===== src/rtl/bcd_counter_2d.sv =====
// Two-digit BCD counter with a tick prescaler, a synchronous load and registered outputs.
// Optional macro BCD_DOWN_EN enables down counting through the `up` port; without it the counter is up-only.
module bcd_counter_2d #(
    parameter int unsigned DIV = 50_000_000,
    parameter int unsigned MOD = 100
) (
    input  logic       clk,
    input  logic       rst,
    input  logic       en,
    input  logic       up,
    input  logic       load,
    input  logic [3:0] load_tens,
    input  logic [3:0] load_units,
    output logic [3:0] tens,
    output logic [3:0] units,
    output logic       tick,
    output logic       carry,
    output logic       load_err
);

    localparam logic [31:0] PCNT_LAST = 32'(DIV - 1);
    localparam logic [3:0]  MAX_TENS  = 4'((MOD - 1) / 10);
    localparam logic [3:0]  MAX_UNITS = 4'((MOD - 1) % 10);
    localparam logic [7:0]  MOD_B     = 8'(MOD);

    logic [31:0] pcnt;
    logic        wrap;
    logic [7:0]  load_val;
    logic        load_ok;
    logic        step_up;
    logic [3:0]  nxt_tens;
    logic [3:0]  nxt_units;
    logic        nxt_carry;

    assign wrap     = (pcnt == PCNT_LAST);
    assign load_val = 8'(load_tens) * 8'd10 + 8'(load_units);
    assign load_ok  = (load_tens <= 4'd9) && (load_units <= 4'd9) && (load_val < MOD_B);

`ifdef BCD_DOWN_EN
    assign step_up = up;
`else
    // Up-only build: the direction input is kept on the port but has no load.
    logic unused_up;
    assign unused_up = up;
    assign step_up   = 1'b1;
`endif

    // Digits one step ahead of the current count, in the selected direction.
    always_comb begin
        // NOTE: every output gets a default first so no path leaves it unassigned (no latch).
        nxt_tens  = tens;
        nxt_units = units;
        nxt_carry = 1'b0;
        if (step_up) begin
            if (tens == MAX_TENS && units == MAX_UNITS) begin
                nxt_tens  = 4'd0;
                nxt_units = 4'd0;
                nxt_carry = 1'b1;
            end else if (units == 4'd9) begin
                nxt_units = 4'd0;
                nxt_tens  = tens + 4'd1;
            end else begin
                nxt_units = units + 4'd1;
            end
        end
`ifdef BCD_DOWN_EN
        else begin
            if (tens == 4'd0 && units == 4'd0) begin
                nxt_tens  = MAX_TENS;
                nxt_units = MAX_UNITS;
                nxt_carry = 1'b1;
            end else if (units == 4'd0) begin
                nxt_units = 4'd9;
                nxt_tens  = tens - 4'd1;
            end else begin
                nxt_units = units - 4'd1;
            end
        end
`endif
    end

    // Reset beats load, load beats a prescaler step; pulses default low every cycle.
    always_ff @(posedge clk) begin
        // NOTE: non-blocking assignments so every register samples pre-edge values.
        if (rst) begin
            pcnt     <= '0;
            tens     <= '0;
            units    <= '0;
            tick     <= 1'b0;
            carry    <= 1'b0;
            load_err <= 1'b0;
        end else begin
            tick     <= 1'b0;
            carry    <= 1'b0;
            load_err <= 1'b0;
            if (load) begin
                pcnt <= '0;
                if (load_ok) begin
                    tens  <= load_tens;
                    units <= load_units;
                end else begin
                    load_err <= 1'b1;
                end
            end else if (en) begin
                if (wrap) begin
                    pcnt  <= '0;
                    tens  <= nxt_tens;
                    units <= nxt_units;
                    tick  <= 1'b1;
                    carry <= nxt_carry;
                end else begin
                    pcnt <= pcnt + 32'd1;
                end
            end
        end
    end

endmodule

===== config.mk =====
export PLATFORM = asap7
export DESIGN_NAME = bcd_counter_2d
export DESIGN_NICKNAME = d
export VERILOG_FILES = /design/src/rtl/bcd_counter_2d.sv
export SDC_FILE = /design/constraint.sdc
export NUM_CORES = 1
export LEC_CHECK = 0
export BUFFER_PORTS_ARGS = -buffer_cell BUFx2_ASAP7_75t_R
export CORE_UTILIZATION = 50
export CORNER = BC
export CTS_BUF_LIST = BUFx8_ASAP7_75t_R
export CTS_CLUSTER_SIZE = 16
export DETAILED_ROUTE_END_ITERATION = 10
export PLACE_DENSITY_LB_ADDON = 0.1
export SLEW_MARGIN = 20
export SYNTH_ARGS = -nofsm -noshare
export SYNTH_HDL_FRONTEND = slang
export SYNTH_SLANG_ARGS = --single-unit

===== constraint.sdc =====
# times in ps, capacitances in fF
create_clock -name clk -period 258 [get_ports clk]
set_clock_uncertainty 20 [all_clocks]
set_input_delay 51.6 -clock clk [delete_from_list [all_inputs] [get_ports clk]]
set_output_delay 51.6 -clock clk [all_outputs]
set_load 2 [all_outputs]

==> results.cfg <==
[grt]
grt_util_m2_pct = 17.7
grt-busiest-layer = M2
grt_overflow = 0
grt_util_m4_pct = 2.05
grt_pass1_vias = 2163
grt_pass1_wl_um = 947
grt_util_m3_pct = 13.1
grt_max_degree = 22
track_usage_pct = 7.13

[synth]
yosysUniqueCellTypes = 30
syn_area_um2 = 33.2
synth_comb_area_leader = simple AND/OR/NAND/NOR gates
synth_compound_area_share_pct = 13.6
synthTopCellsByCount = DFFHQNx1 (43), AND2x2 (24), INVx1 (20)
synth_top_area_cell = DFFHQNx1
synth_area_leaders = DFFHQNx1 (38%), XOR2x2 (8.2%), AND2x2 (6.3%)
synthMostInstantiatedCell = DFFHQNx1
async_flop_share_pct = 0
synth_top_area_share_pct = 37.7
synthFlopType = DFFHQNx1
synthCells = 250
yosysSeqAreaShare_pct = 37.7
yosys_warnings = 1
avgSynthCellArea_um2 = 0.133
synth_nets = 263
yosys.area_share.simple_pct = 33.9
synth_fa_ha_area_share_pct = 0
synth_xor_area_share_pct = 9.69
ys_ff_latch = 43

[route]
wl_um = 561
dr_total_vias = 2372
postRouteAntennaNets = 0
drc = 0
via_per_inst = 6.55
firstDrtPassIters = 3
wl_per_cell_um = 1.55
drt_iter0_markers = 78

[clocking]
clock_latency_ps = 37
htree_levels = 2
cts_root_buf = BUFx8
cts_tree = done
clkTransAtPathRegs_ps = 13
cts_sinks = 43
postCtsHoldBufs = 0
cts_max_path_buffers = 2
numCtsBuffers = 5

[worst_hold_path]
hold_path_class = input pin to register

[timing]
report.final.setup_viol = 0
clock.fmax_ghz = 3.94
slew_viol_final = 0
rsz0062_at_grt = no
worst_pin_slew_ps = 63.1
post-route-period-util_pct = 98.4
hold_viol = 0
max_slew_margin_pct = 80.3
period_minus_slack_ps = 254

[die]
std_cell_rows = 29
ios = 24
start_util_pct = 52.4
core-area_um2 = 63.4
die_w_um = 10.2
fp.dieH_um = 10.2
dieArea_um2 = 103

[final_layout]
area_growth_pct = 20.7
fillers = 362
final_nets = 316
drive_above_1_share_pct = 42.1
multi_input_area_um2 = 19.0
insertedDiodeCount = 0
final_util_pct = 63.3
regArea_um2 = 12.6

[placed_design]
port_buffers = 22
dp_hpwl_um = 420
gp_congestion = 0.563

[worst_setup_path]
startpoint_type = register
crit_path_max_fanout = 6
crit_required_ps = 267
worstPathArrival_ps = 263
endpoint_kind = register
critPathKind = register to register

[power]
max-vdd-ir-drop_mv = 3.75
powerDensity_mw_per_mm2 = 12800
power.total_mw = 0.513
p_leak_nw = 27.3

[status]
status = finished, final reports clean

[flow_run]
cap_violations = 0
## cells in the final DEF (no fill, tap or decap), types with 11 or more instances in the layout
master,n
DFFHQNx1,42
BUFx3,34
AND2x2,24
BUFx2,22
INVx1,21
XOR2x2,17
OR4x1,15
AND3x1,15
OR3x1,14
NAND2x1,11
## where the power goes
group | leakage, nW | switching [mW] | total, mW | internal [mW]
Clock | 1.08 | 0.0842 | 0.208 | 0.123
Sequential | 7.12 | 0.00374 | 0.260 | 0.256
Combinational | 19.1 | 0.0246 | 0.0454 | 0.0208
## logic make-up (layout without fill, tap and decap cells)
| group | count (synthesis) | in the layout |
|---|---|---|
| compound gates | 38 | 38 |
| xor+xnor | 20 | 20 |
| buf+inv | 31 | 85 |
| flops | 43 | 43 |
| simple gates | 118 | 118 |
## metrics by stage
stage                     hold slack (ps)  instance area (um^2)  setup slack [ps]  instances  setup TNS (ps)
after floorplan                      26.9                  33.3             0.122        250               0
after global placement               29.2                  38.5             -9.48        350           -35.0
after detailed placement             29.3                  38.5             -10.8        350           -44.9
after CTS                            8.13                  40.0             0.793        361               0
after global routing                 8.62                  40.1             0.160        362               0
final                                8.65                  40.1              4.01        362               0
## registers in the layout, summed over array words and instances (netlist names)
| register | cells |
|---|---|
| tens | 4 |
| pcnt | 32 |
| tick | 1 |
| load_err | 1 |
| carry | 1 |
| units | 4 |
## worst paths after layout
path                      endpoint  slack, ps                  from  cells past startpoint
max          pcnt[29]$_SDFFE_PP0P_          4  pcnt[4]$_SDFFE_PP0P_                      6
min           tens[3]$_SDFFE_PP0P_          9                   rst                      2
max reg2reg  pcnt[29]$_SDFFE_PP0P_          4  pcnt[4]$_SDFFE_PP0P_                      6
min reg2reg   tens[3]$_SDFFE_PP0P_         29  tens[3]$_SDFFE_PP0P_                      2
## metal layers
metal,wire length (um),vias up,part of all wire (%)
M4,31,23,5.5
M1,-,993,-
M6,0,0,0
M3,258,75,46
M2,252,1281,45
M5,19,0,3.4
M7,0,-,0
## worst max-delay path, cell delays in order, from the launching register on
cell      delay [ps]
DFFHQNx2          48
OR3x1             26
OR5x1             35
OR5x2             47
OR4x1             30
XOR2x2            26
AND2x4            13
## layout make-up
cell class / instances / share of cell area [%]
well taps: 58 / 4.22
inverters: 20 / 2.18
multi-input cells: 176 / 47.4
repair buffers: 57 / 11.8
flip-flops and latches: 43 / 31.3
clock buffers: 7 / 3.05
clock inverters: 1 / 0.109
## repair_timing
action | CTS | global route
resized for setup | 0 | 1
pin swaps | 6 | 2
endpoints found under the setup margin | 4 | 7
setup buffers | 3 | 1
No activity file was read; power rests on OpenSTA's default activity.
